**src/rtl/axi4lite_master_arbiter.sv**
```systemverilog
// rtl/axi4lite_master_arbiter.sv - round-robin sharing of one AXI4-Lite master port among NUM_REQ requesters
// Define AXI4L_ARB_TIMEOUT_EN to add the sticky timeout_err watchdog output.
module axi4lite_master_arbiter #(
  parameter int NUM_REQ        = 2,
  parameter int axi_bit        = 32,
  parameter int TIMEOUT_CYCLES = 256
) (
  input  logic                           PCLK,
  input  logic                           PRESETn,
  input  logic [NUM_REQ-1:0]             req,
  input  logic [NUM_REQ-1:0]             req_we,
  input  logic [NUM_REQ*axi_bit-1:0]     req_addr,
  input  logic [NUM_REQ*axi_bit-1:0]     req_wdata,
  input  logic [NUM_REQ*(axi_bit/8)-1:0] req_wstrb,
  output logic [NUM_REQ-1:0]             ack,
  output logic [axi_bit-1:0]             rsp_data,
  output logic [1:0]                     rsp_resp,
  output logic [axi_bit-1:0]             ARADDR,
  output logic [2:0]                     ARPROT,
  output logic [3:0]                     ARCACHE,
  output logic                           ARVALID,
  input  logic                           ARREADY,
  input  logic [axi_bit-1:0]             RDATA,
  input  logic [1:0]                     RRESP,
  input  logic                           RVALID,
  output logic                           RREADY,
  output logic [axi_bit-1:0]             AWADDR,
  output logic [2:0]                     AWPROT,
  output logic [3:0]                     AWCACHE,
  output logic                           AWVALID,
  input  logic                           AWREADY,
  output logic [axi_bit-1:0]             WDATA,
  output logic [axi_bit/8-1:0]           WSTRB,
  output logic                           WVALID,
  input  logic                           WREADY,
  input  logic [1:0]                     BRESP,
  input  logic                           BVALID,
  output logic                           BREADY,
  output logic                           read_or_write,
  output logic                           busy
`ifdef AXI4L_ARB_TIMEOUT_EN
  ,
  output logic                           timeout_err
`endif
);

  localparam int SW = axi_bit / 8;
  localparam int IW = (NUM_REQ > 1) ? $clog2(NUM_REQ) : 1;

  if (NUM_REQ < 2 || NUM_REQ > 8 || (axi_bit != 32 && axi_bit != 64) || TIMEOUT_CYCLES < 1) begin : g_param_check
    $error("axi4lite_master_arbiter: unsupported parameter set");
  end

  typedef enum logic [2:0] {IDLE, RD_A, RD_D, WR_AW, WR_RESP, DONE} state_t;

  state_t             state_q, state_d;
  logic [IW-1:0]      rr_ptr_q, rr_ptr_d;
  logic [IW-1:0]      grant_q, grant_d;
  logic [axi_bit-1:0] addr_q, addr_d;
  logic [axi_bit-1:0] wdata_q, wdata_d;
  logic [SW-1:0]      wstrb_q, wstrb_d;
  logic               we_q, we_d;
  logic [axi_bit-1:0] rdata_q, rdata_d;
  logic [1:0]         resp_q, resp_d;
  logic               arvalid_q, arvalid_d;
  logic               rready_q, rready_d;
  logic               awvalid_q, awvalid_d;
  logic               wvalid_q, wvalid_d;
  logic               bready_q, bready_d;

  logic               pick_found;
  logic [IW-1:0]      pick_idx;
  int                 cand;

  // First pending requester at or after rr_ptr, wrapping.
  always_comb begin
    pick_found = 1'b0;
    pick_idx   = '0;
    cand       = 0;
    for (int k = 0; k < NUM_REQ; k++) begin
      cand = (int'(rr_ptr_q) + k) % NUM_REQ;
      if (!pick_found && req[IW'(cand)]) begin
        pick_found = 1'b1;
        pick_idx   = IW'(cand);
      end
    end
  end

  always_comb begin
    state_d   = state_q;
    rr_ptr_d  = rr_ptr_q;
    grant_d   = grant_q;
    addr_d    = addr_q;
    wdata_d   = wdata_q;
    wstrb_d   = wstrb_q;
    we_d      = we_q;
    rdata_d   = rdata_q;
    resp_d    = resp_q;
    arvalid_d = arvalid_q;
    rready_d  = rready_q;
    awvalid_d = awvalid_q;
    wvalid_d  = wvalid_q;
    bready_d  = bready_q;
    case (state_q)
      IDLE: begin
        if (pick_found) begin
          grant_d = pick_idx;
          addr_d  = req_addr[int'(pick_idx)*axi_bit +: axi_bit];
          wdata_d = req_wdata[int'(pick_idx)*axi_bit +: axi_bit];
          wstrb_d = req_wstrb[int'(pick_idx)*SW +: SW];
          we_d    = req_we[pick_idx];
          if (req_we[pick_idx]) begin
            state_d   = WR_AW;
            awvalid_d = 1'b1;
            wvalid_d  = 1'b1;
          end else begin
            state_d   = RD_A;
            arvalid_d = 1'b1;
          end
        end
      end
      RD_A: begin
        if (arvalid_q && ARREADY) begin
          arvalid_d = 1'b0;
          rready_d  = 1'b1;
          state_d   = RD_D;
        end
      end
      RD_D: begin
        if (RVALID && rready_q) begin
          rdata_d  = RDATA;
          resp_d   = RRESP;
          rready_d = 1'b0;
          state_d  = DONE;
        end
      end
      WR_AW: begin
        // AW and W retire independently; move on once neither is still pending.
        if (awvalid_q && AWREADY) awvalid_d = 1'b0;
        if (wvalid_q && WREADY)   wvalid_d  = 1'b0;
        if (!awvalid_d && !wvalid_d) begin
          state_d  = WR_RESP;
          bready_d = 1'b1;
        end
      end
      WR_RESP: begin
        if (BVALID && bready_q) begin
          resp_d   = BRESP;
          rdata_d  = '0;
          bready_d = 1'b0;
          state_d  = DONE;
        end
      end
      DONE: begin
        rr_ptr_d = IW'((int'(grant_q) + 1) % NUM_REQ);
        state_d  = IDLE;
      end
      default: state_d = IDLE;
    endcase
  end

  always_ff @(posedge PCLK) begin
    if (!PRESETn) begin
      state_q   <= IDLE;
      rr_ptr_q  <= '0;
      grant_q   <= '0;
      addr_q    <= '0;
      wdata_q   <= '0;
      wstrb_q   <= '0;
      we_q      <= 1'b0;
      rdata_q   <= '0;
      resp_q    <= '0;
      arvalid_q <= 1'b0;
      rready_q  <= 1'b0;
      awvalid_q <= 1'b0;
      wvalid_q  <= 1'b0;
      bready_q  <= 1'b0;
    end else begin
      state_q   <= state_d;
      rr_ptr_q  <= rr_ptr_d;
      grant_q   <= grant_d;
      addr_q    <= addr_d;
      wdata_q   <= wdata_d;
      wstrb_q   <= wstrb_d;
      we_q      <= we_d;
      rdata_q   <= rdata_d;
      resp_q    <= resp_d;
      arvalid_q <= arvalid_d;
      rready_q  <= rready_d;
      awvalid_q <= awvalid_d;
      wvalid_q  <= wvalid_d;
      bready_q  <= bready_d;
    end
  end

  assign ack           = (state_q == DONE) ? (NUM_REQ'(1) << grant_q) : '0;
  assign busy          = (state_q != IDLE);
  assign read_or_write = we_q;
  assign rsp_data      = rdata_q;
  assign rsp_resp      = resp_q;
  assign ARADDR        = addr_q;
  assign ARPROT        = 3'b000;
  assign ARCACHE       = 4'b0000;
  assign ARVALID       = arvalid_q;
  assign RREADY        = rready_q;
  assign AWADDR        = addr_q;
  assign AWPROT        = 3'b000;
  assign AWCACHE       = 4'b0000;
  assign AWVALID       = awvalid_q;
  assign WDATA         = wdata_q;
  assign WSTRB         = wstrb_q;
  assign WVALID        = wvalid_q;
  assign BREADY        = bready_q;

`ifdef AXI4L_ARB_TIMEOUT_EN
  localparam int TW = $clog2(TIMEOUT_CYCLES + 1);

  logic [TW-1:0] to_cnt_q, to_cnt_d;
  logic          timeout_err_q, timeout_err_d;

  // Flag only; VALIDs must stay up until the slave responds.
  always_comb begin
    to_cnt_d      = to_cnt_q;
    timeout_err_d = timeout_err_q;
    if (state_q == IDLE && pick_found) begin
      to_cnt_d = '0;
    end else if ((state_q == RD_A || state_q == RD_D || state_q == WR_AW || state_q == WR_RESP) &&
                 to_cnt_q != TW'(TIMEOUT_CYCLES)) begin
      to_cnt_d = to_cnt_q + TW'(1);
    end
    if (to_cnt_d == TW'(TIMEOUT_CYCLES)) timeout_err_d = 1'b1;
  end

  always_ff @(posedge PCLK) begin
    if (!PRESETn) begin
      to_cnt_q      <= '0;
      timeout_err_q <= 1'b0;
    end else begin
      to_cnt_q      <= to_cnt_d;
      timeout_err_q <= timeout_err_d;
    end
  end

  assign timeout_err = timeout_err_q;
`endif

endmodule

```
**config.mk**
```make
export PLATFORM = ihp-sg13g2
export DESIGN_NAME = axi4lite_master_arbiter
export DESIGN_NICKNAME = d
export VERILOG_FILES = /design/src/rtl/axi4lite_master_arbiter.sv
export SDC_FILE = /design/constraint.sdc
export NUM_CORES = 1
export LEC_CHECK = 0
export ABC_AREA = 1
export BUFFER_PORTS_ARGS = -buffer_cell sg13g2_buf_4
export CAP_MARGIN = 5
export CELL_PAD_IN_SITES_DETAIL_PLACEMENT = 0
export CELL_PAD_IN_SITES_GLOBAL_PLACEMENT = 1
export CORE_AREA = 18 18 191 194
export CTS_BUF_LIST = sg13g2_buf_8
export CTS_CLUSTER_SIZE = 4
export DETAILED_ROUTE_END_ITERATION = 6
export DIE_AREA = 0 0 209 212
export PLACE_DENSITY_LB_ADDON = 0.15
export SETUP_SLACK_MARGIN = 0.4
export SLEW_MARGIN = 40
export SYNTH_ARGS = -nofsm -noshare
export SYNTH_HDL_FRONTEND = slang
export SYNTH_SLANG_ARGS = --single-unit
```
**constraint.sdc**
```tcl
create_clock -name PCLK -period 1.38 [get_ports PCLK]
set_input_delay 0.276 -clock PCLK [delete_from_list [all_inputs] [get_ports PCLK]]
set_output_delay 0.276 -clock PCLK [all_outputs]
set_load 0.05 [all_outputs]
```
==> impl_metrics.py, run 1 <==
metrics = {
    "pwr": {
        "p_per_area_nw_per_um2": 939,
        "vdd_ir_drop_max_uv": 21800,
        "power.leakage_uw": 0.871,
        "finalPower_uw": 18300,
    },
    "global_routing": {
        "grtUsageTotal_pct": 9.48,
        "grt_pass1_vias": 6474,
        "grt_pass1_wl_mm": 47.0,
        "antenna_found_initial": 0,
        "grt_max_degree": 17,
        "grt-ovfl-total": 0,
    },
    "worst_setup_path": {
        "crit_path_start": "state_q[0]$_SDFFE_PN0P_",
        "timing.rr.start": "state_q[0]$_SDFFE_PN0P_",
        "worstPathCellList": "buf_2 > nor3_2 > nor2_2 > nor2_2 > buf_8 > buf_16 > nand3_1 > a21oi_1",
        "cp-start-kind": "flip-flop",
        "cp_slowest_cell": "dfrbpq_2",
        "cp_common_cell": "nor2_2",
        "critPathRequiredTime_ns": 1.55,
        "crit_path_max_incr_delay_ns": 0.19,
        "cp_num_buf_inv": 3,
        "cp.arrival_ns": 1.33,
        "critPathTopFamily": "simple AND/OR/NAND/NOR gates",
        "cp-end-kind": "flip-flop",
        "worstSetupPathType": "reg2reg",
        "worstPathMaxFanout": 8,
    },
    "clock_network": {
        "cts_tree": "built",
        "clk_pin_slew_worst_paths_ns": 0.02,
        "cts_buffer_depth": 3,
        "cts_inserted_buffers": 49,
        "clockRootBuffer": "buf_8",
        "cts_sinks": 113,
        "clk_latency_ns": 0.30,
        "cts_max_level": 5,
    },
    "synthesis": {
        "ys_seq_area_share_pct": 52.3,
        "synth.area.top_cells": "dfrbpq_1, a21oi_1, o21ai_1, nor2b_1, buf_1",
        "yosys_warnings": 1,
        "netlist_area_um2": 10600,
        "synthCells": 680,
        "yosys.cell_types.count": 22,
        "ys_ff_latch": 113,
        "synth_top_area_share_pct": 52.3,
        "avgSynthCellArea_um2": 15.6,
        "synth_area_leader_cell": "dfrbpq_1",
    },
    "die": {
        "rows": 46,
        "dieArea_um2": 44300,
        "ios": 340,
        "die_x_um": 209,
        "start_util_pct": 35.3,
        "dieHeight_um": 212,
        "num_tap_cells": 0,
        "core_area_um2": 30000,
    },
    "cells_and_area": {
        "mostFrequentLayoutCell": "buf_4",
        "layout_common_cells": "buf_4, a21oi_1, tiehi, buf_8, o21ai_1",
        "diodes": 0,
        "area_delta_synth_final_pct": 83.9,
        "instances_no_fill": 1233,
        "nets": 1403,
        "drive_above_1_share_pct": 40.2,
    },
    "timing": {
        "slew_viol_final": 0,
        "finalClockSkew_ns": 0.00432,
        "max_freq_mhz": 861,
        "worst_slack_ns": 0.219,
        "period_share_pct": 84.2,
        "period_needed_ns": 1.16,
        "worst_slew_pin_slew_ns": 0.184,
        "relSlewSlack_pct": 92.6,
        "fin_tns_setup_ns": 0,
        "hold_viol_final": 0,
        "setup_violations": 0,
        "rsz0062_at_grt": "true",
        "drv_fanout": 1,
        "hold-worst-slack_ns": 0.151,
    },
    "route": {
        "vias_per_cell": 4.97,
        "wl_metal4_um": 220,
        "wl_metal3_mm": 14.9,
        "firstDrtPassIters": 4,
        "vias": 6127,
        "ant_nets": 0,
        "finalWirelength_mm": 31.7,
        "dr.first_iter.drc_count": 207,
        "drc": 0,
        "drt-wirelength-per-cell_um": 25.7,
        "drt-metal2-wl_mm": 16.6,
    },
    "placement": {
        "dp_slack_ns": 0.0961,
        "io_buffers": 324,
        "gp_congestion": 0.606,
        "dpl.cell_count": 1127,
        "detailed_place_hpwl_mm": 25.5,
    },
    "hold_path": {
        "worstHoldStart": "RDATA[9]",
        "hold_path.class": "in2reg",
    },
    "status": {
        "status": "finished with violations",
        "violations": "max-fanout violations",
    },
    "flow_run": {
        "maxCapViolCount": 0,
    },
}
## final cells by class
class / count / area [um2]
Fill cell: 1499 / 10500
Timing Repair Buffer: 467 / 7550
Sequential cell: 113 / 5570
Multi-Input combinational cell: 444 / 4060
Clock buffer: 49 / 1160
Tie cell: 127 / 922
Inverter: 18 / 122
Clock inverter: 15 / 81.6
## sequential cells by signal, summed over array words and instances (netlist names)
register,count
ARADDR,32
WDATA,32
rsp_data,32
WSTRB,4
state_q,3
rsp_resp,2
ARVALID,1
AWVALID,1
BREADY,1
RREADY,1
WVALID,1
grant_q,1
read_or_write,1
rr_ptr_q,1
## cells in the mapped netlist
library cell  number
a21o_1             2
a21oi_1          179
a221oi_1           1
buf_1             78
buf_2              7
buf_4             13
buf_8              5
dfrbpq_1         113
inv_1             17
inv_2              1
nand2_1           22
nand2_2            2
nand2b_1           3
nand3_1           38
nor2_1            10
nor2_2             2
nor2b_1           75
nor3_1             3
nor3_2             1
o21ai_1          106
tiehi              1
tielo              1
## through the flow
step	instance area (um2)	utilization, %
global route	19500	64.9
global placement	16200	53.9
detailed placement	16200	54.0
floorplan	11800	-
CTS	18900	63.2
finish	19500	64.9
## layer usage
metal / vias up / share of wire [%] / track usage, %
Metal1: 3364 / - / -
Metal2: 2716 / 52 / 22.6
Metal3: 47 / 47 / 16.0
Metal4: 0 / 0.69 / 0
Metal5: - / 0 / 0
## tightest hold or removal path, cell delays in order
cell	delay, ns
buf_4	0.06
nand3_1	0.04
a21oi_1	0.05
## repair_timing
item / in CTS / in global routing
setup endpoints to repair: 110 / 150
resized for setup: 144 / 61
hold endpoints to repair: 0 / 0
pin swaps: 12 / 18
hold buffers: 0 / 0
setup buffers: 25 / 17
## kinds of logic after synthesis
family | count (synthesis) | share of synthesized area [%]
flip-flops | 113 | 52.3
AND/OR/NAND/NOR | 156 | 13.0
buffers and inverters | 121 | 9.79
AO/OA/AOI/OAI | 288 | 24.8
other | 2 | 0.137
## where the power goes
| part | internal [uW] | total (uW) | switching (uW) |
|---|---|---|---|
| Clock | 2620 | 3830 | 1200 |
| Sequential | 5770 | 6260 | 490 |
| Combinational | 4110 | 8190 | 4080 |
| Total | 12500 | 18300 | 5770 |
## final timing paths
kind	slack (ns)	endpoint	cells past startpoint
worst max-delay path	0.22	rsp_data[3]$_SDFFE_PN0P_	8
worst min-delay path	0.15	rsp_data[9]$_SDFFE_PN0P_	3
worst max register to register	0.22	rsp_data[3]$_SDFFE_PN0P_	8
worst min register to register	0.30	read_or_write$_SDFFE_PN0P_	2
Note: power is estimated with default switching activity, not from simulation.
==> run 2, diff against run 1 <==
Settings changed: ABC_AREA 1 to 0, CORE_AREA 18 18 191 194 to 18 18 193 196, DIE_AREA 0 0 209 212 to 0 0 211 214.
Clock period 1.38 ns to 1.1 ns, I/O delays scaled along.
==> impl_metrics.py, run 2 <==
metrics = {
    "status": {
        "status": "finished with violations",
        "violations": "max-fanout violations, negative setup slack",
    },
    "cells_and_area": {
        "diodes": 0,
        "mostFrequentLayoutCell": "buf_8",
        "nets": 1575,
        "area_delta_synth_final_pct": 114,
        "layout_common_cells": "buf_8, buf_4, buf_1, nand2_1, a21oi_2",
        "fin_util_pct": 76.1,
        "drive_above_1_share_pct": 57.2,
    },
    "pwr": {
        "pwr-share-clk_pct": 27.0,
        "seqPwrFrac_pct": 37.1,
        "power.leakage_uw": 0.759,
        "vdd_ir_drop_max_uv": 21700,
        "power_frac_comb_pct": 35.9,
        "switching_power_uw": 4640,
        "power_switching_share_pct": 26.0,
        "p_per_area_nw_per_um2": 770,
        "p_int_uw": 13200,
    },
    "global_routing": {
        "grt_pass1_wl_mm": 52.8,
        "antenna_found_initial": 0,
        "grt-ovfl-total": 0,
        "grtUsageTotal_pct": 10.4,
        "grt_pass1_vias": 7323,
        "grt_max_degree": 17,
    },
    "synthesis": {
        "synth.area.top_cells": "dfrbpq_1, a21oi_1, nand2_1, nor2_1, buf_1",
        "ys_ff_latch": 113,
        "synthCells": 732,
        "synth_most_common_cell": "nand2_1",
        "avgSynthCellArea_um2": 14.8,
        "synth_area_leader_cell": "dfrbpq_1",
        "yosys.cell_types.count": 25,
        "yosys_warnings": 1,
        "netlist_area_um2": 10800,
        "synth_top_area_share_pct": 51.2,
        "ys_top_cells_by_count": "nand2_1, a21oi_1, dfrbpq_1, nor2_1, buf_1",
        "synth_ff_type": "dfrbpq_1",
        "ys_seq_area_share_pct": 51.2,
    },
    "worst_setup_path": {
        "worstSetupPathType": "reg2out",
        "cp-start-kind": "flip-flop",
        "cp-end-kind": "output port",
        "cp_num_buf_inv": 3,
        "critPathTopFamily": "buffers and inverters",
        "worstPathCellList": "nor2b_2 > buf_8 > nand2_2 > nor2_2 > buf_2 > buf_8",
        "crit_path_max_incr_delay_ns": 0.18,
        "cp_common_cell": "buf_8",
        "worstPathMaxFanout": 3,
        "cp_slowest_cell": "dfrbpq_1",
        "cp.arrival_ns": 0.98,
        "critPathRequiredTime_ns": 0.88,
    },
    "hold_path": {
        "hold_path.class": "in2reg",
    },
    "die": {
        "die_x_um": 211,
        "core_area_um2": 30400,
        "start_util_pct": 35.6,
        "rows": 46,
        "dieHeight_um": 214,
        "num_tap_cells": 0,
        "ios": 340,
        "dieArea_um2": 45200,
    },
    "route": {
        "drt-wirelength-per-cell_um": 25.6,
        "vias_per_cell": 4.86,
        "wl_metal3_mm": 15.6,
        "firstDrtPassIters": 4,
        "wl_metal4_um": 336,
        "drt-metal2-wl_mm": 20.1,
        "drc": 0,
        "finalWirelength_mm": 36.0,
        "vias": 6831,
        "dr.first_iter.drc_count": 211,
        "ant_nets": 0,
    },
    "clock_network": {
        "clockRootBuffer": "buf_8",
        "cts_tree": "built",
        "holdBufCountCts": 0,
        "clk_pin_slew_worst_paths_ns": 0.02,
        "cts_buffer_depth": 3,
        "cts_sinks": 113,
        "cts_inserted_buffers": 49,
        "clk_latency_ns": 0.30,
        "cts_max_level": 5,
    },
    "timing": {
        "finalClockSkew_ns": 0.00491,
        "worst_slew_pin_slew_ns": 0.252,
        "rsz0062_at_grt": "true",
        "period_share_pct": 110,
        "drv_fanout": 1,
        "hold_viol_final": 0,
        "period_needed_ns": 1.20,
        "setup_violations": 106,
        "max_freq_mhz": 830,
        "hold-worst-slack_ns": 0.0847,
        "relSlewSlack_pct": 90.0,
        "worst_slack_ns": -0.105,
        "slew_viol_final": 0,
    },
    "placement": {
        "detailed_place_hpwl_mm": 26.6,
        "io_buffers": 324,
        "gp_congestion": 0.603,
        "dp_slack_ns": -0.115,
    },
    "flow_run": {
        "maxCapViolCount": 0,
    },
}
[run 2: cell types whose count changed in the layout (fill, tap and decap cells not counted), sizes merged, moves of 4 or more]
cell   delta
a21oi     -5
a22oi     +4
and2      +5
buf     +121
inv      -10
nand2   +156
nor2     +72
nor2b    -71
o21ai   -104
[run 2: path summary, 6_finish.rpt]
path	depth (start not counted)	from	slack, ns	endpoint
hold reg to reg	2	WDATA[27]$_SDFFE_PN0P_	0.31	WDATA[27]$_SDFFE_PN0P_
setup reg to reg	11	state_q[2]$_SDFFE_PN0P_	-0.10	WDATA[4]$_SDFFE_PN0P_
hold / removal	2	PRESETn	0.08	state_q[2]$_SDFFE_PN0P_
setup / recovery	6	state_q[2]$_SDFFE_PN0P_	-0.10	ack[0]
[run 2: cell families after synthesis]
group | after synthesis | share of synthesized area (%)
AO/OA/AOI/OAI | 182 | 15.5
multiplexers | 3 | 0.504
flip-flops | 113 | 51.2
other | 2 | 0.134
buffers and inverters | 111 | 9.93
AND/OR/NAND/NOR | 321 | 22.7
[run 2: per-layer routing]
layer	global-route usage, %	share of wire, %
Metal5	0	0
Metal4	0	0.93
Metal3	16.3	43
Metal2	26.3	56
[run 2: repair_timing]
item | 4_1_cts | 5_1_grt
resized for setup | 394 | 92
pin swaps | 86 | 37
setup buffers | 89 | 61
setup endpoints to repair | 256 | 256
endpoints found under the hold margin | 0 | 0
[run 2: through the flow]
| stage | area [um2] | power [uW] | TNS [ns] | cells |
|---|---|---|---|---|
| floorplan | 12800 | 9120 | 0 | 857 |
| global placement | 17200 | 10300 | -1.98 | 1189 |
| detailed placement | 17200 | 10300 | -2.25 | 1191 |
| CTS | 22100 | 17200 | -1.07 | 1345 |
| global route | 23100 | 18400 | -14.70 | 1406 |
| finish | 23100 | 17800 | -6.40 | 1406 |
[run 2: power by group through the flow]
stage	clock, uW	combinational, uW	sequential (uW)
final	4810	6400	6600
after global routing	5090	6700	6640
after CTS	4850	5770	6600
after detailed placement	0	3810	6490
after global placement	0	3810	6470
after floorplan	0	2060	7070
[run 2: final cells by class]
class,instances,area [um2]
Timing Repair Buffer,588,9950
Fill cell,1248,7260
Sequential cell,113,5740
Multi-Input combinational cell,506,5220
Clock buffer,49,1160
Tie cell,127,922
Clock inverter,16,87.1
Inverter,7,41.7
[run 2: worst register-to-register path: cells and delay by family (launching register included)]
kind	cells	stage delay (ns)
buffers and inverters	6	0.57
AO/OA/AOI/OAI	2	0.10
flip-flops	1	0.17
AND/OR/NAND/NOR	3	0.23
==> run 3, diff against run 2 <==
Settings changed: CORE_AREA 18 18 193 196 to 20 20 197 200, DIE_AREA 0 0 211 214 to 0 0 217 220.
Clock period 1.1 ns to 1.56 ns, I/O delays scaled along.
==> impl_metrics.py, run 3 (synthesized netlist as in run 2, its figures left out) <==
metrics = {
    "worst_setup_path": {
        "cp-end-kind": "flip-flop",
        "critPathTopFamily": "buffers and inverters",
        "cp_num_buf_inv": 12,
        "cp-start-kind": "flip-flop",
        "crit_path_max_incr_delay_ns": 0.19,
        "worstPathMaxFanout": 3,
        "worstPathCellList": "buf_8 > nor2b_2 > buf_8 > nand2_2 > buf_1 > buf_1 > buf_1 > buf_1 > buf_1 > buf_1 > buf_1 > buf_1 > buf_1 > buf_2 > a21oi_2 > nor2_2",
        "critPathRequiredTime_ns": 1.74,
        "worstSetupPathType": "reg2reg",
        "cp_slowest_cell": "dfrbpq_2",
        "cp.arrival_ns": 1.59,
        "cp_common_cell": "buf_1",
    },
    "clock_network": {
        "clockRootBuffer": "buf_8",
        "cts_sinks": 113,
        "cts_buffer_depth": 3,
        "holdBufCountCts": 0,
        "clk_pin_slew_worst_paths_ns": 0.02,
        "clk_latency_ns": 0.30,
        "cts_inserted_buffers": 49,
        "cts_max_level": 5,
        "cts_tree": "built",
    },
    "pwr": {
        "power_switching_share_pct": 26.4,
        "seqPwrFrac_pct": 40.1,
        "switching_power_uw": 2980,
        "p_int_uw": 8300,
        "pwr-share-clk_pct": 29.9,
        "p_per_area_nw_per_um2": 565,
        "power.leakage_uw": 0.875,
        "power_frac_comb_pct": 30.0,
        "vdd_ir_drop_max_uv": 7580,
    },
    "timing": {
        "relSlewSlack_pct": 90.7,
        "period_share_pct": 90.7,
        "worst_slew_pin_slew_ns": 0.232,
        "finalClockSkew_ns": 0.00609,
        "setup_violations": 0,
        "hold_viol_final": 0,
        "drv_fanout": 1,
        "slew_viol_final": 0,
        "max_freq_mhz": 707,
        "rsz0062_at_grt": "true",
        "period_needed_ns": 1.41,
        "fin_tns_setup_ns": 0,
    },
    "cells_and_area": {
        "mostFrequentLayoutCell": "buf_4",
        "area_delta_synth_final_pct": 84.6,
        "multiInputGateArea_um2": 5010,
        "fill_cells": 1535,
        "drive_above_1_share_pct": 48.0,
        "fin_area_um2": 19900,
        "layout_common_cells": "buf_4, nand2_1, a21oi_2, tiehi, dfrbpq_1",
        "register_area_um2": 5540,
        "diodes": 0,
        "nets": 1473,
    },
    "global_routing": {
        "grtUsageTotal_pct": 9.17,
        "grt_max_degree": 17,
        "grt_pass1_vias": 6806,
        "grt-ovfl-total": 0,
        "antenna_found_initial": 0,
        "grt_pass1_wl_mm": 49.0,
    },
    "status": {
        "status": "finished with violations",
        "violations": "max-fanout violations",
    },
    "placement": {
        "gp_congestion": 0.628,
        "dpl_cell_area_um2": 16100,
        "io_buffers": 324,
        "detailed_place_hpwl_mm": 26.6,
    },
    "route": {
        "wl_metal4_um": 706,
        "vias_per_cell": 4.93,
        "vias": 6421,
        "finalWirelength_mm": 33.9,
        "drt-metal2-wl_mm": 17.7,
        "firstDrtPassIters": 4,
        "wl_metal3_mm": 15.5,
        "drt-wirelength-per-cell_um": 26.0,
        "drc": 0,
        "ant_nets": 0,
        "dr.first_iter.drc_count": 271,
    },
    "die": {
        "dieHeight_um": 220,
        "num_tap_cells": 0,
        "rows": 46,
        "ios": 340,
        "start_util_pct": 35.2,
        "core_area_um2": 30700,
        "dieArea_um2": 47700,
        "die_x_um": 217,
    },
    "flow_run": {
        "maxCapViolCount": 0,
    },
    "hold_path": {
        "hold_path.class": "in2reg",
    },
}
==> run 3: changes by cell type in the layout (fill, tap and decap cells not counted), sizes merged <==
cell / previous run / this run
inv: 23 / 22
buf: 637 / 535
==> run 3: stage by stage <==
stage | total power [uW] | worst slack [ns] | hold slack [ns] | instances | utilization [%]
after floorplan | 5940 | 0.433 | 0.288 | 857 | -
after global placement | 6890 | 0.147 | 0.281 | 1173 | 52.4
after detailed placement | 6900 | 0.111 | 0.288 | 1173 | 52.4
after CTS | 10500 | 0.262 | 0.159 | 1280 | 58.8
after global routing | 11700 | 0.0970 | 0.150 | 1303 | 64.9
final | 11300 | 0.145 | 0.172 | 1303 | 64.9
==> run 3: final cells by class <==
cell class / instances / share of cell area [%]
Clock buffer: 49 / 5.79
Clock inverter: 15 / 0.409
Inverter: 7 / 0.200
Multi-Input combinational cell: 506 / 25.1
Sequential cell: 113 / 27.8
Tie cell: 127 / 4.62
Timing Repair Buffer: 486 / 36.1
==> run 3: timing repair <==
action,CTS,global route
pin swaps,10,47
gates resized for setup,78,243
endpoints found under the setup margin,101,106
setup buffers,43,23
==> run 3: per-layer routing <==
metal	vias to the layer above	track usage (%)	part of all wire (%)
Metal1	3476	-	-
Metal2	2844	22.1	52
Metal3	101	15.2	46
Metal4	0	0.121	2.1
Metal5	-	0	0
==> run 3: worst reg2reg max path, stage by stage (launching register included) <==
cell and delay (ns):
dfrbpq_2 0.19, buf_8 0.08, nor2b_2 0.08, buf_8 0.09
nand2_2 0.06, buf_1 0.07, buf_1 0.06, buf_1 0.06
buf_1 0.07, buf_1 0.07, buf_1 0.08, buf_1 0.07
buf_1 0.07, buf_1 0.07, buf_2 0.08, a21oi_2 0.07
nor2_2 0.04
==> run 3: power by group through the flow <==
| stage | Combinational [uW] | Clock, uW | Sequential, uW |
|---|---|---|---|
| floorplan | 995 | 0 | 4940 |
| global placement | 2360 | 0 | 4530 |
| detailed placement | 2360 | 0 | 4540 |
| CTS | 2540 | 3420 | 4510 |
| global route | 3570 | 3590 | 4560 |
| finish | 3380 | 3370 | 4530 |
==> run 3: worst paths after layout <==
path / from / slack [ns] / to / cells past startpoint
max: state_q[1]$_SDFFE_PN0P_ / 0.15 / rr_ptr_q$_SDFFE_PN0P_ / 16
min reg2reg: rsp_data[4]$_SDFFE_PN0P_ / 0.29 / rsp_data[4]$_SDFFE_PN0P_ / 2
max reg2reg: state_q[1]$_SDFFE_PN0P_ / 0.15 / rr_ptr_q$_SDFFE_PN0P_ / 16
min: PRESETn / 0.17 / state_q[2]$_SDFFE_PN0P_ / 2
